File: src/rtl/seq_pkg.sv
// Shared types and constants for the cpu program sequencer.
package seq_pkg;

  localparam int WORD_W = 16;
  localparam int OPC_MSB = 15;
  localparam int OPC_LSB = 13;
  localparam logic [2:0] HALT_OPCODE = 3'b111;

  typedef enum logic [2:0] {
    IDLE      = 3'd0,
    FETCH     = 3'd1,
    START     = 3'd2,
    WAIT_BUSY = 3'd3,
    WAIT_DONE = 3'd4,
    DONE      = 3'd5,
    ERROR     = 3'd6
  } seq_state_e;

  // True when the instruction word carries the HALT opcode.
  function automatic logic is_halt(input logic [WORD_W-1:0] word);
    return (word[OPC_MSB:OPC_LSB] == HALT_OPCODE);
  endfunction

endpackage

File: src/rtl/instr_buf.sv
// Instruction storage: synchronous write port, combinational read port.
// Contents are deliberately not reset; the program survives a sequencer reset.
module instr_buf
  import seq_pkg::*;
#(
  parameter int DEPTH = 16,
  parameter int AW    = 4
) (
  input  logic              clk,
  input  logic              we_i,
  input  logic [AW-1:0]     waddr_i,
  input  logic [WORD_W-1:0] wdata_i,
  input  logic [AW-1:0]     raddr_i,
  output logic [WORD_W-1:0] rdata_o
);

  logic [WORD_W-1:0] mem_q [DEPTH];

  // Store a program word when the write port is enabled.
  always_ff @(posedge clk) begin
    if (we_i) begin
      mem_q[waddr_i] <= wdata_i;
    end
  end

  assign rdata_o = mem_q[raddr_i];

endmodule

File: src/rtl/cpu_sequencer.sv
// Program sequencer in front of the cpu: issues buffered instructions one at
// a time (load IR, pulse s, wait busy, wait idle), captures result and flags,
// and stops at program length, a HALT opcode, or a cpu-wait timeout.
module cpu_sequencer
  import seq_pkg::*;
#(
  parameter int DEPTH   = 16,
  parameter int AW      = 4,
  parameter int TIMEOUT = 64
) (
  input  logic          clk,
  input  logic          reset,
  input  logic          prog_we,
  input  logic [AW-1:0] prog_addr,
  input  logic [15:0]   prog_data,
  input  logic [AW:0]   prog_len,
  input  logic          go,
  input  logic          cpu_w,
  input  logic [15:0]   cpu_out,
  input  logic          cpu_N,
  input  logic          cpu_V,
  input  logic          cpu_Z,
  output logic [15:0]   cpu_in,
  output logic          cpu_load,
  output logic          cpu_s,
  output logic          busy,
  output logic          done,
  output logic          halted,
  output logic          err,
  output logic [AW-1:0] pc,
  output logic [15:0]   last_out,
  output logic [2:0]    last_flags,
  output logic [AW:0]   instr_count
);

  localparam int TW = (TIMEOUT > 1) ? $clog2(TIMEOUT) : 1;
  localparam logic [TW-1:0] TMO_LAST = TW'(TIMEOUT - 1);
  localparam logic [TW-1:0] TMO_ONE  = {{(TW-1){1'b0}}, 1'b1};
  localparam logic [AW-1:0] PC_ONE   = {{(AW-1){1'b0}}, 1'b1};
  localparam logic [AW:0]   CNT_ONE  = {{AW{1'b0}}, 1'b1};

  // FSM state
  seq_state_e state_q, state_d;

  // Run bookkeeping
  logic            go_q;
  logic [AW:0]     len_q, len_d;
  logic [AW-1:0]   pc_q, pc_d;
  logic [AW:0]     cnt_q, cnt_d;
  logic [TW-1:0]   tmo_q, tmo_d;
  logic [15:0]     last_out_q, last_out_d;
  logic [2:0]      last_flags_q, last_flags_d;
  logic            halted_q, halted_d;

  // Registered outputs
  logic [15:0]     cpu_in_q, cpu_in_d;
  logic            cpu_load_q, cpu_load_d;
  logic            cpu_s_q, cpu_s_d;
  logic            busy_q, busy_d;
  logic            done_q, done_d;
  logic            err_q, err_d;

  // Decoded conditions
  logic            start_s;
  logic            accept_s;
  logic            retire_s;
  logic            tmo_hit_s;
  logic            last_instr_s;
  logic            buf_we_s;
  logic [15:0]     rd_data_s;

  assign start_s      = go & ~go_q;
  assign accept_s     = start_s & cpu_w &
                        ((state_q == IDLE) || (state_q == DONE) || (state_q == ERROR));
  assign retire_s     = (state_q == WAIT_DONE) & cpu_w;
  assign tmo_hit_s    = (tmo_q == TMO_LAST);
  assign last_instr_s = ((cnt_q + CNT_ONE) == len_q);
  assign buf_we_s     = prog_we & ~busy_q;

  // The read port follows the next pc: on entry to FETCH it yields the word to
  // issue, and while in FETCH (pc stable) it yields mem[pc] for the HALT check.
  instr_buf #(
    .DEPTH (DEPTH),
    .AW    (AW)
  ) u_buf (
    .clk     (clk),
    .we_i    (buf_we_s),
    .waddr_i (prog_addr),
    .wdata_i (prog_data),
    .raddr_i (pc_d),
    .rdata_o (rd_data_s)
  );

  // State register and go edge detector.
  always_ff @(posedge clk or negedge reset) begin
    if (!reset) begin
      state_q <= IDLE;
      go_q    <= 1'b0;
    end else begin
      state_q <= state_d;
      go_q    <= go;
    end
  end

  // Next-state logic; also tracks whether the run ended on a HALT word.
  always_comb begin
    state_d  = state_q;
    halted_d = halted_q;
    case (state_q)
      IDLE, DONE, ERROR: begin
        if (accept_s) begin
          halted_d = 1'b0;
          if (prog_len == {(AW+1){1'b0}}) begin
            state_d = DONE;
          end else begin
            state_d = FETCH;
          end
        end else begin
          state_d = state_q;
        end
      end
      FETCH: begin
        if (is_halt(rd_data_s)) begin
          state_d  = DONE;
          halted_d = 1'b1;
        end else begin
          state_d = START;
        end
      end
      START: begin
        state_d = WAIT_BUSY;
      end
      WAIT_BUSY: begin
        if (!cpu_w) begin
          state_d = WAIT_DONE;
        end else if (tmo_hit_s) begin
          state_d = ERROR;
        end else begin
          state_d = WAIT_BUSY;
        end
      end
      WAIT_DONE: begin
        if (cpu_w) begin
          if (last_instr_s) begin
            state_d = DONE;
          end else begin
            state_d = FETCH;
          end
        end else if (tmo_hit_s) begin
          state_d = ERROR;
        end else begin
          state_d = WAIT_DONE;
        end
      end
      default: begin
        state_d = IDLE;
      end
    endcase
  end

  // pc, instruction count, run length and result capture.
  always_comb begin
    pc_d         = pc_q;
    cnt_d        = cnt_q;
    len_d        = len_q;
    last_out_d   = last_out_q;
    last_flags_d = last_flags_q;
    if (accept_s) begin
      pc_d  = {AW{1'b0}};
      cnt_d = {(AW+1){1'b0}};
      len_d = prog_len;
    end else if (retire_s) begin
      pc_d         = pc_q + PC_ONE;
      cnt_d        = cnt_q + CNT_ONE;
      last_out_d   = cpu_out;
      last_flags_d = {cpu_N, cpu_V, cpu_Z};
    end else begin
      pc_d = pc_q;
    end
  end

  // Timeout counter: runs only while waiting for the awaited cpu_w level.
  always_comb begin
    tmo_d = {TW{1'b0}};
    case (state_q)
      WAIT_BUSY: begin
        if (cpu_w) begin
          tmo_d = tmo_q + TMO_ONE;
        end else begin
          tmo_d = {TW{1'b0}};
        end
      end
      WAIT_DONE: begin
        if (!cpu_w) begin
          tmo_d = tmo_q + TMO_ONE;
        end else begin
          tmo_d = {TW{1'b0}};
        end
      end
      default: begin
        tmo_d = {TW{1'b0}};
      end
    endcase
  end

  // Output decode from the next state so every output is a flop.
  always_comb begin
    cpu_load_d = (state_d == FETCH) && !is_halt(rd_data_s);
    cpu_s_d    = (state_d == START);
    busy_d     = (state_d == FETCH) || (state_d == START) ||
                 (state_d == WAIT_BUSY) || (state_d == WAIT_DONE);
    done_d     = (state_d == DONE);
    err_d      = (state_d == ERROR);
    if (cpu_load_d) begin
      cpu_in_d = rd_data_s;
    end else begin
      cpu_in_d = cpu_in_q;
    end
  end

  // Run bookkeeping registers.
  always_ff @(posedge clk or negedge reset) begin
    if (!reset) begin
      pc_q         <= {AW{1'b0}};
      cnt_q        <= {(AW+1){1'b0}};
      len_q        <= {(AW+1){1'b0}};
      tmo_q        <= {TW{1'b0}};
      last_out_q   <= 16'h0000;
      last_flags_q <= 3'b000;
      halted_q     <= 1'b0;
    end else begin
      pc_q         <= pc_d;
      cnt_q        <= cnt_d;
      len_q        <= len_d;
      tmo_q        <= tmo_d;
      last_out_q   <= last_out_d;
      last_flags_q <= last_flags_d;
      halted_q     <= halted_d;
    end
  end

  // Output registers toward the cpu and status outputs.
  always_ff @(posedge clk or negedge reset) begin
    if (!reset) begin
      cpu_in_q   <= 16'h0000;
      cpu_load_q <= 1'b0;
      cpu_s_q    <= 1'b0;
      busy_q     <= 1'b0;
      done_q     <= 1'b0;
      err_q      <= 1'b0;
    end else begin
      cpu_in_q   <= cpu_in_d;
      cpu_load_q <= cpu_load_d;
      cpu_s_q    <= cpu_s_d;
      busy_q     <= busy_d;
      done_q     <= done_d;
      err_q      <= err_d;
    end
  end

  assign cpu_in      = cpu_in_q;
  assign cpu_load    = cpu_load_q;
  assign cpu_s       = cpu_s_q;
  assign busy        = busy_q;
  assign done        = done_q;
  assign halted      = halted_q;
  assign err         = err_q;
  assign pc          = pc_q;
  assign last_out    = last_out_q;
  assign last_flags  = last_flags_q;
  assign instr_count = cnt_q;

endmodule

File: config.mk
export PLATFORM = asap7
export DESIGN_NAME = cpu_sequencer
export DESIGN_NICKNAME = d
export VERILOG_FILES = /design/src/rtl/seq_pkg.sv /design/src/rtl/instr_buf.sv /design/src/rtl/cpu_sequencer.sv
export SDC_FILE = /design/constraint.sdc
export NUM_CORES = 1
export LEC_CHECK = 0
export BUFFER_PORTS_ARGS = -buffer_cell BUFx2_ASAP7_75t_R
export CORE_ASPECT_RATIO = 0.9
export CORE_UTILIZATION = 60
export CORNER = TC
export DETAILED_ROUTE_END_ITERATION = 12
export HOLD_SLACK_MARGIN = 2.0
export MAX_ROUTING_LAYER = M5
export PLACE_DENSITY = 0.81
export SLEW_MARGIN = 10
export SYNTH_ARGS = -nofsm -noshare
export SYNTH_HDL_FRONTEND = slang
export SYNTH_SLANG_ARGS = --single-unit
File: constraint.sdc
# times in ps, capacitances in fF
create_clock -name clk -period 1091 [get_ports clk]
set_input_delay 218.2 -clock clk [delete_from_list [all_inputs] [get_ports clk]]
set_output_delay 218.2 -clock clk [all_outputs]
set_load 0.5 [all_outputs]
# After elaboration in Yosys (flattened, before gate mapping)
# Memory sizes are Yosys's and may differ from the RTL's.
# Cells that the tools add are included.
[totals]
ff_bits = 65
mem_count = 1
output_inout_bits = 50
input_bits = 49
ram_bits = 256
elab_cells = 79
[classes]
eq_ne = 17
n_reduce_logical = 14
muxes = 21
bitwise = 8
addsub = 3
[memory_table]
columns = ["name", "words", "width", "rd", "rd_ports_with_merged_regs", "wr", "line", "text"]
rows = [
  ["u_buf.mem_q", 16, 16, 1, 0, 1, "instr_buf.sv:17", "logic [WORD_W-1:0] mem_q [DEPTH];"],
]
[ops]
columns = ["cell", "count"]
rows = [
  ["== test 3 bit (second input constant)", 7],
  ["2-to-1 mux 3 bit", 7],
  ["case mux 3 bit (5 select lines)", 1],
  ["== test 3 x 2 -> 1 bit (second input constant)", 4],
  ["2-to-1 mux 6 bit", 2],
  ["case mux 6 bit (2 select lines)", 1],
  ["2-to-1 mux 5 bit", 2],
  ["2-to-1 mux 4 bit", 2],
  ["adder 6 x 1 -> 6 bit (second input constant)", 1],
  ["== test 3 x 1 -> 1 bit (second input constant)", 2],
  ["== test 6 bit (second input constant)", 1],
  ["adder 5 x 1 -> 5 bit (second input constant)", 1],
  ["bitwise AND 1 bit", 5],
  ["== test 5 bit", 1],
  ["zero test 5 bit", 1],
  ["logical OR 1 bit", 5],
  ["adder 4 x 1 -> 4 bit (second input constant)", 1],
  ["2-to-1 mux 1 bit", 4],
  ["inequality test 2 bit (second input constant)", 2],
  ["nonzero test 2 bit", 2],
  ["zero test 3 bit", 1],
  ["inverter 1 bit", 3],
  ["AND reduction 3 bit", 1],
  ["OR reduction 3 bit", 1],
  ["other kinds (5)", 5],
]

# Longest topological paths before layout
# Gate-level depths: netlist of the first run.
# An unclocked memory read counts as a cell.
[depth]
depth_word = 13
ltp_mapped = 15
depth_no_buf = 11

# Hierarchy
# Synthesis of the first run repeated with hierarchy kept, for this count alone.
[unflattened]
hier_cells = 1668
area_unflattened_um2 = 222.155
[modules_own_cells]
columns = ["module", "area_each_um2", "cells_per_inst", "seq_area_each_um2", "n_inst"]
rows = [
  ["instr_buf", 175.631, 1350, 74.650, 1],
  ["cpu_sequencer", 46.525, 318, 24.640, 1],
]

# Worst setup path after synthesis of the first run
# OpenSTA, ideal clock, no wires.
[synth_timing]
path_kind = "input to register"
startpoint = "input cpu_w"
endpoint = "register state_q[0]"
stages = 12
path_slack_ps = 486.3
setup_ps = 25.0
required_time_ps = 1066.0
arrival_ps = 579.7
path_buffers = 1
path_cell_list = "BUFx6f NAND2x2 OR5x1 XNOR2x1 NAND2x2 INVx4 OA211x2 AO221x1 AO211x2 OR2x2 OR4x2 NAND2x2"
[synth_between]
elab_chain_cells = 7
word_cells_on_any_way = 12
cone_classes = "1 x eq/ne; 7 x mux; 3 x bitwise; 1 x memory"
[synth_lines]
columns = ["element", "line", "text"]
rows = [
  ["from (decl)", "cpu_sequencer.sv:18", "input logic cpu_w,"],
  ["bitwise AND 1 bit (on tied branches)", "cpu_sequencer.sv:75, cpu_sequencer.sv:73", ""],
  ["2-to-1 mux 4 bit / bitwise AND 1 bit (equally long branches)", "cpu_sequencer.sv:172, cpu_sequencer.sv:73", ""],
  ["2-to-1 mux 4 bit", "cpu_sequencer.sv:168", "if (accept_s) begin"],
  ["memory (16 x 16 bit)", "-", ""],
  ["== test 3 bit", "seq_pkg.sv:21", "return (word[OPC_MSB:OPC_LSB] == HALT_OPCODE);"],
  ["2-to-1 mux 3 bit", "cpu_sequencer.sv:123", "if (is_halt(rd_data_s)) begin"],
  ["case mux 3 bit (5 select lines) (*)", "cpu_sequencer.sv:109", "case (state_q)"],
  ["named net state_d[0]", "cpu_sequencer.sv:43", "seq_state_e state_q, state_d;"],
  ["to (signal assigned)", "cpu_sequencer.sv:100", "state_q <= state_d;"],
  ["to (decl)", "cpu_sequencer.sv:43", ""],
]
# The timed path passes the listed nets; every way through them passes the cells marked *.
# A chain may end at the register's enable or synchronous reset.

# Worst setup path after layout of the first run
[layout_timing]
startpoint = "input cpu_w"
endpoint = "register cpu_in_q[14] (netlist: cpu_in[14])"
[layout_between]
elab_chain_cells = 9
word_cells_on_any_way = 15
cone_classes = "2 x eq/ne; 7 x mux; 3 x bitwise; 2 x reduce/logical; 1 x memory"
[layout_lines]
columns = ["element", "line", "text"]
rows = [
  ["bitwise AND 1 bit (on tied branches)", "cpu_sequencer.sv:75, cpu_sequencer.sv:73", ""],
  ["2-to-1 mux 4 bit / bitwise AND 1 bit (equally long branches)", "cpu_sequencer.sv:172, cpu_sequencer.sv:73", ""],
  ["2-to-1 mux 4 bit", "cpu_sequencer.sv:168", ""],
  ["memory (16 x 16 bit)", "-", ""],
  ["== test 3 bit", "seq_pkg.sv:21", ""],
  ["2-to-1 mux 3 bit", "cpu_sequencer.sv:123", ""],
  ["case mux 3 bit (5 select lines)", "cpu_sequencer.sv:109", ""],
  ["== test 3 x 1 -> 1 bit", "cpu_sequencer.sv:208", "cpu_load_d = (state_d == FETCH) && !is_halt(rd_data_s);"],
  ["logical AND 1 bit", "cpu_sequencer.sv:208", ""],
  ["to (signal assigned)", "cpu_sequencer.sv:252", "cpu_in_q <= cpu_in_d;"],
  ["to (decl)", "cpu_sequencer.sv:56", "logic [15:0] cpu_in_q, cpu_in_d;"],
]
# Parallel ways exist; a longest one is shown, timed or not.

==> results of run 1 <==
## layout by cell type (no fill, tap or decap), types with 3 or more instances in the layout
cell type	n
OA211x2	45
BUFx3	18
BUFx8	34
NAND3x1	12
OR2x2	9
XOR2x2	5
INVx1	60
OR5x1	6
OA21x2	172
OR3x1	44
OR4x1	4
INVx2	5
BUFx4	5
AO21x1	197
BUFx2	109
NOR2x1	122
AND3x1	43
NAND2x2	6
AO221x1	67
TIEHIx1	65
AND2x2	99
BUFx4f	3
BUFx10	3
AND4x1	7
OA222x2	6
OAI21x1	9
DFFHQNx1	256
XNOR2x2	9
NAND2x1	163
DFFASRHQNx1	65
## cell families after synthesis
family,Yosys count
buffers and inverters,192
AO/OA/AOI/OAI,505
other,1
flip-flops,321
AND/OR/NAND/NOR,518
XOR/XNOR,15
## path summary, 6_finish.rpt
check	startpoint	endpoint
worst min-delay path	halted$_DFFE_PN0P_	halted$_DFFE_PN0P_
worst min register to register	halted$_DFFE_PN0P_	halted$_DFFE_PN0P_
worst max register to register	state_q[2]$_DFF_PN0_	cpu_in[14]$_DFFE_PN0P_
worst max-delay path	cpu_w	cpu_in[14]$_DFFE_PN0P_
min in group asynchronous	reset	tmo_q[5]$_DFF_PN0_
max in group asynchronous	reset	last_out[6]$_DFFE_PN0P_
## cells in the mapped netlist (all sizes together) (2+ instances only)
master	instances	share of area, %
OR5	6	0.33
OA21	172	8.2
OA211	45	2.4
XNOR2	10	0.75
OR2	9	0.37
AND4	7	0.33
INV	65	1.4
OA222	6	0.49
XOR2	5	0.37
DFFHQN	256	35
DFFASRHQN	65	11
OR4	5	0.24
AO221	67	4.5
AO21	197	8.0
NAND3	12	0.90
OR3	44	1.8
AND3	43	1.7
NAND2	169	7.0
BUF	127	4.5
OAI21	9	0.49
AND2	100	4.1
NOR2	122	5.0
AO22	2	0.12
## layout make-up
| cell class | instances | area [µm²] |
|---|---|---|
| Clock buffer | 56 | 8.22 |
| Multi-Input combinational cell | 1038 | 103 |
| Sequential cell | 321 | 99.3 |
| Tie cell | 65 | 2.84 |
| Inverter | 65 | 2.96 |
| Fill cell | 1738 | 126 |
| Clock inverter | 3 | 0.190 |
| Timing Repair Buffer | 116 | 8.72 |
| Tap cell | 132 | 3.85 |
## per-layer routing
metal,wire [µm],GRT usage [%]
M7,0,-
M6,0,-
M5,107,2.12
M4,555,2.39
M3,2160,24.4
M2,1670,30.7
## flip-flops by register name, summed over array words and instances, names as in the netlist, 3 cells and up
signal / flops
tmo_q: 6
state_q: 3
cpu_in: 16
last_out: 16
len_q: 5
pc: 4
instr_count: 5
last_flags: 3
u_buf.mem_q: 256
## metrics by stage
| step | utilization [%] | cells | total power, mW | hold WS (ps) |
|---|---|---|---|---|
| floorplan | - | 1616 | 1.39 | 55.1 |
| global placement | 62.1 | 1737 | 1.46 | 57.6 |
| detailed placement | 62.1 | 1737 | 1.47 | 57.9 |
| CTS | 64.5 | 1796 | 1.72 | 57.6 |
| global route | 64.5 | 1796 | 1.78 | 59.7 |
| finish | 64.5 | 1796 | 1.73 | 56.9 |
## power breakdown
group | internal [mW] | total [mW] | switching (mW)
registers | 0.633 | 0.745 | 0.113
logic | 0.408 | 0.724 | 0.315
clock network | 0.140 | 0.258 | 0.118
total | 1.18 | 1.73 | 0.546
==> run_results.csv, run 1 <==
group,metric,value,unit
sta,fin_crit_sh,72.3,%
setup_path,critical_path_class,"in -> reg",
synthesis,syn_area,215,µm²
cells_and_area,final_layout_size_suffix_gt1_share,32.4,%
synthesis,ys_seq_elements,321,
route,drt_pre_antenna_iters,4,
cells_and_area,area_growth,6.52,%
synthesis,avgSynthCellArea,0.139,µm²
cts,clockBufferDepth,3,
route,vias,14600,
synthesis,yosys.cell_types.count,42,
setup_path,cp-end-kind,"register",
sta,maxSlewViolCount,0,
sta,fmax,1270,MHz
cts,clkSinkCount,321,
job,maxCapViolations,0,
floorplanning,fp.dieH,20.0,µm
synthesis,synth_xor_area_share,1.13,%
synthesis,synth-adder-area-share,0,%
setup_path,critPathMaxStageDelay,100,ps
setup_path,arrival,863,ps
cts,clock-root-buffer,"BUFx4",
setup_path,path_cells,"BUFx2 > AND2x2 > AND4x1 > XNOR2x2 > NAND2x2 > INVx2 > AO221x1 > OA21x2 > OA222x2 > OA21x2 > NAND3x1 > OA21x2",
global_route,first_global_vias,12800,
setup_path,cp_slowest_cell,"NAND2x2",
setup_path,cp_num_buf_inv,2,
route,via_per_inst,8.13,
floorplanning,dieArea,438,µm²
route,ant_nets,0,
setup_path,r2r_slack,326,ps
route,wl_per_cell,2.50,µm
global_route,overflow,0,
place,placed_cell_area,221,µm²
sta,tightest_slew,250,ps
sta,maxSlewHeadroom,21.8,%
setup_path,path_delay_family,"simple AND/OR/NAND/NOR gates",
setup_path,cpMostUsedCell,"OA21x2",
run_status,outcome,"finished clean",
sta,rsz0062_at_grt,"no",
floorplanning,start_util,60.5,%
setup_path,crit_fanout,36,
cts,post-cts-setup-buffer-count,0,
floorplanning,core_region_area,355,µm²
synthesis,synth_compound_area_share,24.9,%
synthesis,synth_async_sr_flop_share,20.2,%
power_and_ir_drop,powerDensity,7540,mW/mm²
cts,cts_resized,0,
sta,totalNegativeSetupSlack,0,ps
cells_and_area,diodes,0,
sta,worst_slack,303,ps
synthesis,synth-simple-area-share,21.9,%
sta,period_minus_slack,788,ps
route,routed_wirelength,4490,µm
cts,cts_buffers,37,
cts,cts_tree,"built",
power_and_ir_drop,leakage,182,nW
cts,clk_pin_slew_worst_paths,15,ps
place,dp_worst_setup_slack,224,ps
synthesis,ys_warn_count,1,
sta,finalSetupViolCount,0,
cts,hold_buffers,0,
floorplanning,die_w,22.0,µm
place,dpl.hpwl,2760,µm
hold_path,whs_path_depth,1,
cells_and_area,layout.nets,1693,
synthesis,syn_inst,1552,
setup_path,crit_required,1165,ps
setup_path,crit_cells,12,
route,drt_iter0_drc,513,
global_route,grt_usage,15.9,%
setup_path,reg2reg_depth,11,
cts,htree_num_levels,2,
place,io_buffers,98,
floorplanning,rows,66,
global_route,grt_max_degree,91,
hold_path,hp-class,"reg -> reg",
place,gp_congestion,0.649,
setup_path,setup.worst_path.start_class,"primary input",
route,drc_errors,0,
synthesis,yosys_most_used_dff,"DFFHQNx1",
sta,fin_worst_skew,8.04,ps
sta,hold_violations,0,
synthesis,yosysSeqAreaShare,46.2,%
global_route,grt_pass1_wl,6960,µm
floorplanning,pin_count,99,
cells_and_area,final_area,229,µm²
synthesis,synth_comb_area_leader,"compound AO/OA/AOI/OAI gates",
power_and_ir_drop,irDropWorstVdd,2.64,mV
cts,clock_latency,96,ps
Note: power is estimated with default switching activity, not from simulation.
==> run 2: changes to the inputs <==
--- a/config.mk
+++ b/config.mk
@@ -5,6 +5,7 @@
 export SDC_FILE = /design/constraint.sdc
 export NUM_CORES = 1
 export LEC_CHECK = 0
+export ABC_AREA = 1
 export BUFFER_PORTS_ARGS = -buffer_cell BUFx2_ASAP7_75t_R
 export CORE_ASPECT_RATIO = 0.9
 export CORE_UTILIZATION = 60
==> constraint.sdc (replaced) <==
# times in ps, capacitances in fF
create_clock -name clk -period 760 [get_ports clk]
set_input_delay 152 -clock clk [delete_from_list [all_inputs] [get_ports clk]]
set_output_delay 152 -clock clk [all_outputs]
set_load 0.5 [all_outputs]
==> run 2 against run 1 <==
Compared with the run above:
- register-to-register slack lost 200 ps
- via count grew 0.73%
- sequential power up 50%
- critical path depth is 4 higher
- synthesized cell count increased by 8.2%
- clock-buffer cell count grew 11
- die area grew 2.8%
- design area rose by 4.2%
- synthesized area is 3.1% higher
- combinational power is 91% higher
- largest cell class unchanged
- highest routed layer unchanged
==> run_results.csv, run 2 <==
group,metric,value,unit
sta,period_minus_slack,631,ps
sta,totalNegativeSetupSlack,0,ps
route,routed_wirelength,4490,µm
setup_path,crit_fanout,29,
sta,maxSlewHeadroom,36.1,%
job,maxCapViolations,0,
sta,worst_slack,129,ps
sta,timing.hold.ws,59.3,ps
cells_and_area,area_growth,7.65,%
route,wl_per_cell,2.30,µm
place,placed_cell_area,229,µm²
synthesis,yosysSeqAreaShare,44.8,%
route,drt_iter0_drc,318,
setup_path,r2r_start,"state_q[1]$_DFF_PN0_",
cells_and_area,final_area,239,µm²
power_and_ir_drop,irDropWorstVdd,4.51,mV
cells_and_area,largest_reg_flops,256,
floorplanning,start_util,60.7,%
synthesis,synthMostInstantiatedCell,"AO21x1",
cts,post-cts-setup-buffer-count,0,
cells_and_area,diodes,0,
floorplanning,die_w,22.3,µm
cells_and_area,seq_area,99.3,µm²
global_route,overflow,0,
setup_path,cp-end-kind,"register",
hold_path,whs_path_depth,1,
cts,htree_num_levels,2,
cts,cts_buffers,38,
floorplanning,rows,67,
synthesis,synth_area_leaders,"DFFHQNx1 (34%), AO21x1 (21%), NOR2x1 (13%)",
sta,fmax,1580,MHz
hold_path,hold_path_end,"go_q$_DFF_PN0_",
cts,clock-root-buffer,"BUFx4",
place,placed_cells,1886,
global_route,grt_pass1_wl,7000,µm
cts,clk_pin_slew_worst_paths,15,ps
power_and_ir_drop,p_int,1.83,mW
cts,cts_tree,"built",
route,ant_nets,0,
synthesis,ys_seq_elements,321,
cells_and_area,final_layout_size_suffix_gt1_share,15.3,%
global_route,grt_max_degree,76,
sta,tightest_slew,205,ps
sta,fin_worst_skew,6.15,ps
power_and_ir_drop,powerDensity,12200,mW/mm²
cts,cts_resized,0,
setup_path,arrival,718,ps
synthesis,ys_warn_count,1,
cells_and_area,finalNonFillerCells,1953,
cells_and_area,layout_commonest_cell,"AO21x1",
setup_path,critPathLaunch,"state_q[1]$_DFF_PN0_",
route,drc_errors,0,
run_status,outcome,"finished clean",
floorplanning,dieArea,450,µm²
synthesis,yosysTopAreaCell,"DFFHQNx1",
cts,clock_latency,97,ps
power_and_ir_drop,seq_power_share,38.6,%
cells_and_area,fillers,1844,
hold_path,hold_path_startpoint,"go",
cells_and_area,mostFrequentLayoutCells,"AO21x1 (525), NOR2x1 (325), DFFHQNx1 (256), BUFx2 (116), INVx1 (85)",
synthesis,netlist_top_cells_count,"AO21x1 (525), NOR2x1 (325), DFFHQNx1 (256)",
place,io_buffers,98,
sta,finalSetupViolCount,0,
place,dpl.hpwl,2800,µm
setup_path,reg2reg_depth,16,
cells_and_area,multi_input_area,109,µm²
power_and_ir_drop,p_comb_share,47.6,%
power_and_ir_drop,leakage,175,nW
cells_and_area,top_register,"u_buf.mem_q",
hold_path,hp-class,"in -> reg",
sta,rsz0062_at_grt,"no",
setup_path,setup.worst_path.start_class,"register",
setup_path,critical_path_class,"reg -> reg",
floorplanning,core_region_area,365,µm²
floorplanning,fp.dieH,20.2,µm
global_route,first_global_vias,13200,
sta,maxSlewViolCount,0,
cts,hold_buffers,0,
power_and_ir_drop,power.switching,1.08,mW
synthesis,synth_async_sr_flop_share,20.2,%
synthesis,syn_inst,1680,
setup_path,r2r_slack,129,ps
cts,clkSinkCount,321,
power_and_ir_drop,clockPowerShare,13.8,%
global_route,grt_usage,15.6,%
setup_path,crit_required,847,ps
sta,fin_crit_sh,83.1,%
cells_and_area,layout.nets,1841,
route,vias,14700,
route,drt_pre_antenna_iters,4,
floorplanning,pin_count,99,
synthesis,syn_area,222,µm²
place,gp_congestion,0.617,
route,via_per_inst,7.53,
synthesis,yosys_most_used_dff,"DFFHQNx1",
sta,hold_violations,0,
power_and_ir_drop,switching_share,37.0,%
synthesis,synth_top_cell_area_share,33.7,%
synthesis,yosys.cell_types.count,33,
place,dp_worst_setup_slack,51.2,ps
setup_path,r2r-end,"cpu_in[4]$_DFFE_PN0P_",
synthesis,avgSynthCellArea,0.132,µm²
cts,clockBufferDepth,3,
run 2: cell types whose count changed after synthesis, moves of 40 or more:
cell / before / now
AO21x1: 197 / 525
AO221x1: 67 / 0
OA21x2: 172 / 11
AOI21x1: 1 / 41
NAND2x1: 163 / 66
AND2x2: 99 / 15
OR3x1: 44 / 3
NOR2x1: 122 / 325
OA211x2: 45 / 0
run 2: logic make-up after synthesis:
kind of cell	synth area share (%)
AOI/OAI and AO/OA	26.7
xor gates and xnor gates	0.796
buffers and inverters	6.16
DFF	44.8
other	0.0197
and+or+nand+nor	21.5
run 2: cell type report:
cell class	count	share of cell area (%)
multi-input cells	1144	45.5
flip-flops and latches	321	41.6
repair buffers	132	4.31
clock buffers	67	4.01
inverters	90	1.69
well taps	134	1.64
tie cells	65	1.19
run 2: worst max-delay path by stage:
stage / to / slack [ps] / cells after the start
2_1_floorplan: cpu_in[6]$_DFFE_PN0P_ / 165 / 18
3_3_place_gp: cpu_in[4]$_DFFE_PN0P_ / 63 / 18
3_5_place_dp: cpu_in[4]$_DFFE_PN0P_ / 51 / 18
4_1_cts: cpu_in[4]$_DFFE_PN0P_ / 138 / 16
5_1_grt: cpu_in[4]$_DFFE_PN0P_ / 101 / 16
6_report: cpu_in[4]$_DFFE_PN0P_ / 129 / 16
run 2: power by group through the flow:
stage / Sequential, mW / Clock [mW] / Combinational (mW)
after floorplan: 1.12 / 0 / 1.23
after global placement: 1.14 / 0 / 1.36
after detailed placement: 1.14 / 0 / 1.37
after CTS: 1.12 / 0.404 / 1.38
after global routing: 1.14 / 0.420 / 1.45
final: 1.12 / 0.402 / 1.38
run 2: per-stage QoR:
| stage | power [mW] | utilization [%] |
|---|---|---|
| after detailed placement | 2.51 | 62.7 |
| after global routing | 3.01 | 65.3 |
| final | 2.91 | 65.3 |
| after global placement | 2.50 | 62.7 |
| after CTS | 2.91 | 65.3 |
| after floorplan | 2.36 | - |
run 2: worst max-delay path, stage by stage (launching register included):
cell         delay, ps
DFFASRHQNx1         84
INVx1               33
NAND2x1             21
AOI21x1             17
OAI21x1             48
NAND2x2             99
NOR2x1              33
OAI21x1             22
AOI21x1             18
NAND2x1             24
NAND2x2             17
NAND2x2             18
NOR2x2              16
AOI21x1             27
NOR2x2              73
NAND3x1             40
NAND2x1             12
run 2: layer usage:
metal / vias to the layer above / wire [µm] / track usage (%)
M7: - / 0 / -
M6: 0 / 0 / -
M5: 0 / 129 / 2.65
M4: 127 / 490 / 2.21
M3: 880 / 2160 / 24.3
M2: 7960 / 1700 / 29.2
M1: 5739 / - / -
==> run 3: changes to the inputs <==
==> constraint.sdc (replaced) <==
# times in ps, capacitances in fF
create_clock -name clk -period 650 [get_ports clk]
set_input_delay 130 -clock clk [delete_from_list [all_inputs] [get_ports clk]]
set_output_delay 130 -clock clk [all_outputs]
set_load 0.5 [all_outputs]
==> run 3 against run 2 <==
Compared with the run above:
- first-iteration DRC count up 12%
- core utilization up 0.24 points
- hold slack got worse by 21 ps
- cell count rose by 0.36%
- combinational power is 18% higher
- total power rose by 18%
- worst setup slack got worse by 70 ps
- clock skew up 2.7 ps
- register-to-register slack got worse by 70 ps
- routed wire length fell by 0.53%
- critical path depth rose by 2
- die area unchanged
==> run_results.csv, run 3 (synthesized netlist as in run 2, its figures left out) <==
group,metric,value,unit
cells_and_area,multi_input_area,109,µm²
global_route,first_global_vias,13400,
cts,cts_buffers,38,
floorplanning,dieArea,450,µm²
sta,fmax,1690,MHz
floorplanning,pin_count,99,
floorplanning,fp.dieH,20.2,µm
global_route,grt_pass1_wl,7010,µm
cts,clkSinkCount,321,
cts,clock_latency,97,ps
cells_and_area,largest_reg_flops,256,
setup_path,cp_slowest_cell,"DFFASRHQNx1",
power_and_ir_drop,irDropWorstVdd,4.51,mV
setup_path,cp_num_buf_inv,2,
setup_path,arrival,667,ps
floorplanning,core_region_area,365,µm²
route,drt_pre_antenna_iters,7,
place,io_buffers,98,
cells_and_area,diodes,0,
floorplanning,rows,67,
sta,fin_crit_sh,91.0,%
setup_path,crit_fanout,21,
cts,hold_buffers,0,
floorplanning,die_w,22.3,µm
cells_and_area,layout.nets,1847,
route,wl_per_cell,2.28,µm
sta,period_minus_slack,591,ps
sta,fin_worst_skew,8.85,ps
cells_and_area,mostFrequentLayoutCells,"AO21x1 (525), NOR2x1 (325), DFFHQNx1 (256), BUFx2 (111), INVx1 (85)",
run_status,outcome,"finished clean",
setup_path,reg2reg_depth,18,
cts,cts_tree,"built",
cts,clock-root-buffer,"BUFx4",
cells_and_area,area_growth,8.04,%
setup_path,crit_cells,18,
route,routed_wirelength,4460,µm
route,ant_nets,0,
route,vias,14900,
sta,maxSlewViolCount,0,
setup_path,cp-end-kind,"register",
setup_path,critPathMaxStageDelay,83,ps
sta,hold_violations,0,
route,drc_errors,0,
route,via_per_inst,7.58,
hold_path,hp-class,"in -> reg",
setup_path,setup.worst_path.start_class,"register",
place,dpl.hpwl,2950,µm
power_and_ir_drop,powerDensity,14300,mW/mm²
cts,clockBufferDepth,3,
sta,maxSlewHeadroom,33.7,%
sta,tightest_slew,212,ps
global_route,grt_usage,15.5,%
sta,timing.hold.ws,37.8,ps
cells_and_area,layout_commonest_cell,"AO21x1",
cts,htree_num_levels,2,
setup_path,path_cells,"NAND2x1 > NOR2x2 > NAND2x1 > INVx2 > NOR2x2 > NAND2x2 > AOI21x1 > AOI21x1 > NAND2x1 > NAND2x1 > NAND2x2 > NAND2x2 > NOR2x2 > AOI21x1 > NOR2x2 > BUFx6f > NAND3x2 > NAND2x2",
sta,rsz0062_at_grt,"no",
sta,totalNegativeSetupSlack,0,ps
cells_and_area,fillers,1812,
job,maxCapViolations,0,
cts,post-cts-setup-buffer-count,0,
setup_path,path_delay_family,"simple AND/OR/NAND/NOR gates",
setup_path,crit_required,726,ps
cells_and_area,final_layout_size_suffix_gt1_share,15.6,%
cells_and_area,seq_area,99.3,µm²
sta,finalSetupViolCount,0,
global_route,grt_max_degree,71,
place,gp_congestion,0.643,
global_route,overflow,0,
cts,cts_resized,0,
cells_and_area,top_register,"u_buf.mem_q",
cts,clk_pin_slew_worst_paths,17,ps
power_and_ir_drop,leakage,176,nW
route,drt_iter0_drc,356,
setup_path,critical_path_class,"reg -> reg",
hold_path,whs_path_depth,1,
floorplanning,start_util,60.7,%
==> run 3: cell types whose count changed in the layout (fill, tap and decap cells not counted) <==
cell / previous run / this run
BUFx3: 31 / 37
BUFx10: 0 / 8
BUFx6f: 3 / 2
BUFx2: 116 / 111
BUFx8: 40 / 35
BUFx4: 7 / 5
INVx3: 0 / 2
BUFx4f: 1 / 6
BUFx24: 1 / 0
==> run 3: final timing paths <==
kind | start | endpoint | slack, ps
setup reg to reg | state_q[0]$_DFF_PN0_ | cpu_in[6]$_DFFE_PN0P_ | 59
max in group asynchronous | reset | pc[0]$_DFF_PN0_ | 518
min in group asynchronous | reset | last_out[13]$_DFFE_PN0P_ | 76
hold reg to reg | cpu_in[4]$_DFFE_PN0P_ | cpu_in[4]$_DFFE_PN0P_ | 68
hold / removal | go | go_q$_DFF_PN0_ | 38
setup / recovery | state_q[0]$_DFF_PN0_ | cpu_in[6]$_DFFE_PN0P_ | 59
==> run 3: routing by layer <==
| layer | global-route usage, % | vias to the layer above | routed length, µm |
|---|---|---|---|
| M2 | 29.6 | 8044 | 1690 |
| M1 | - | 5754 | - |
| M4 | 2.49 | 99 | 538 |
| M3 | 23.4 | 962 | 2110 |
| M6 | - | 0 | 0 |
| M5 | 2.49 | 0 | 124 |
| M7 | - | - | 0 |
==> run 3: power by group <==
part	internal [mW]	switching (mW)	total, mW
sequential	1.10	0.212	1.31
combinational	0.776	0.850	1.63
clock	0.277	0.205	0.482
==> run 3: final cells by class <==
cell class                 count  share of cell area (%)
clock buffer                  66                    4.05
sequential                   321                    41.5
timing repair buffer         138                    4.54
tap                          134                    1.63
multi-input combinational   1144                    45.4
clock inverter                 2                  0.0609
tie                           65                    1.19
inverter                      90                    1.69
==> run 3: per-stage QoR <==
| step | util [%] | std cells | setup slack [ps] | cell area [µm²] | power [mW] |
|---|---|---|---|---|---|
| final | 65.5 | 1960 | 58.5 | 239 | 3.42 |
| after floorplan | - | 1744 | 76.5 | 224 | 2.75 |
| after detailed placement | 62.9 | 1892 | 12.5 | 230 | 2.95 |
| after global routing | 65.5 | 1960 | 36.6 | 239 | 3.54 |
| after CTS | 65.5 | 1960 | 63.0 | 239 | 3.42 |
| after global placement | 62.9 | 1892 | 23.5 | 230 | 2.93 |
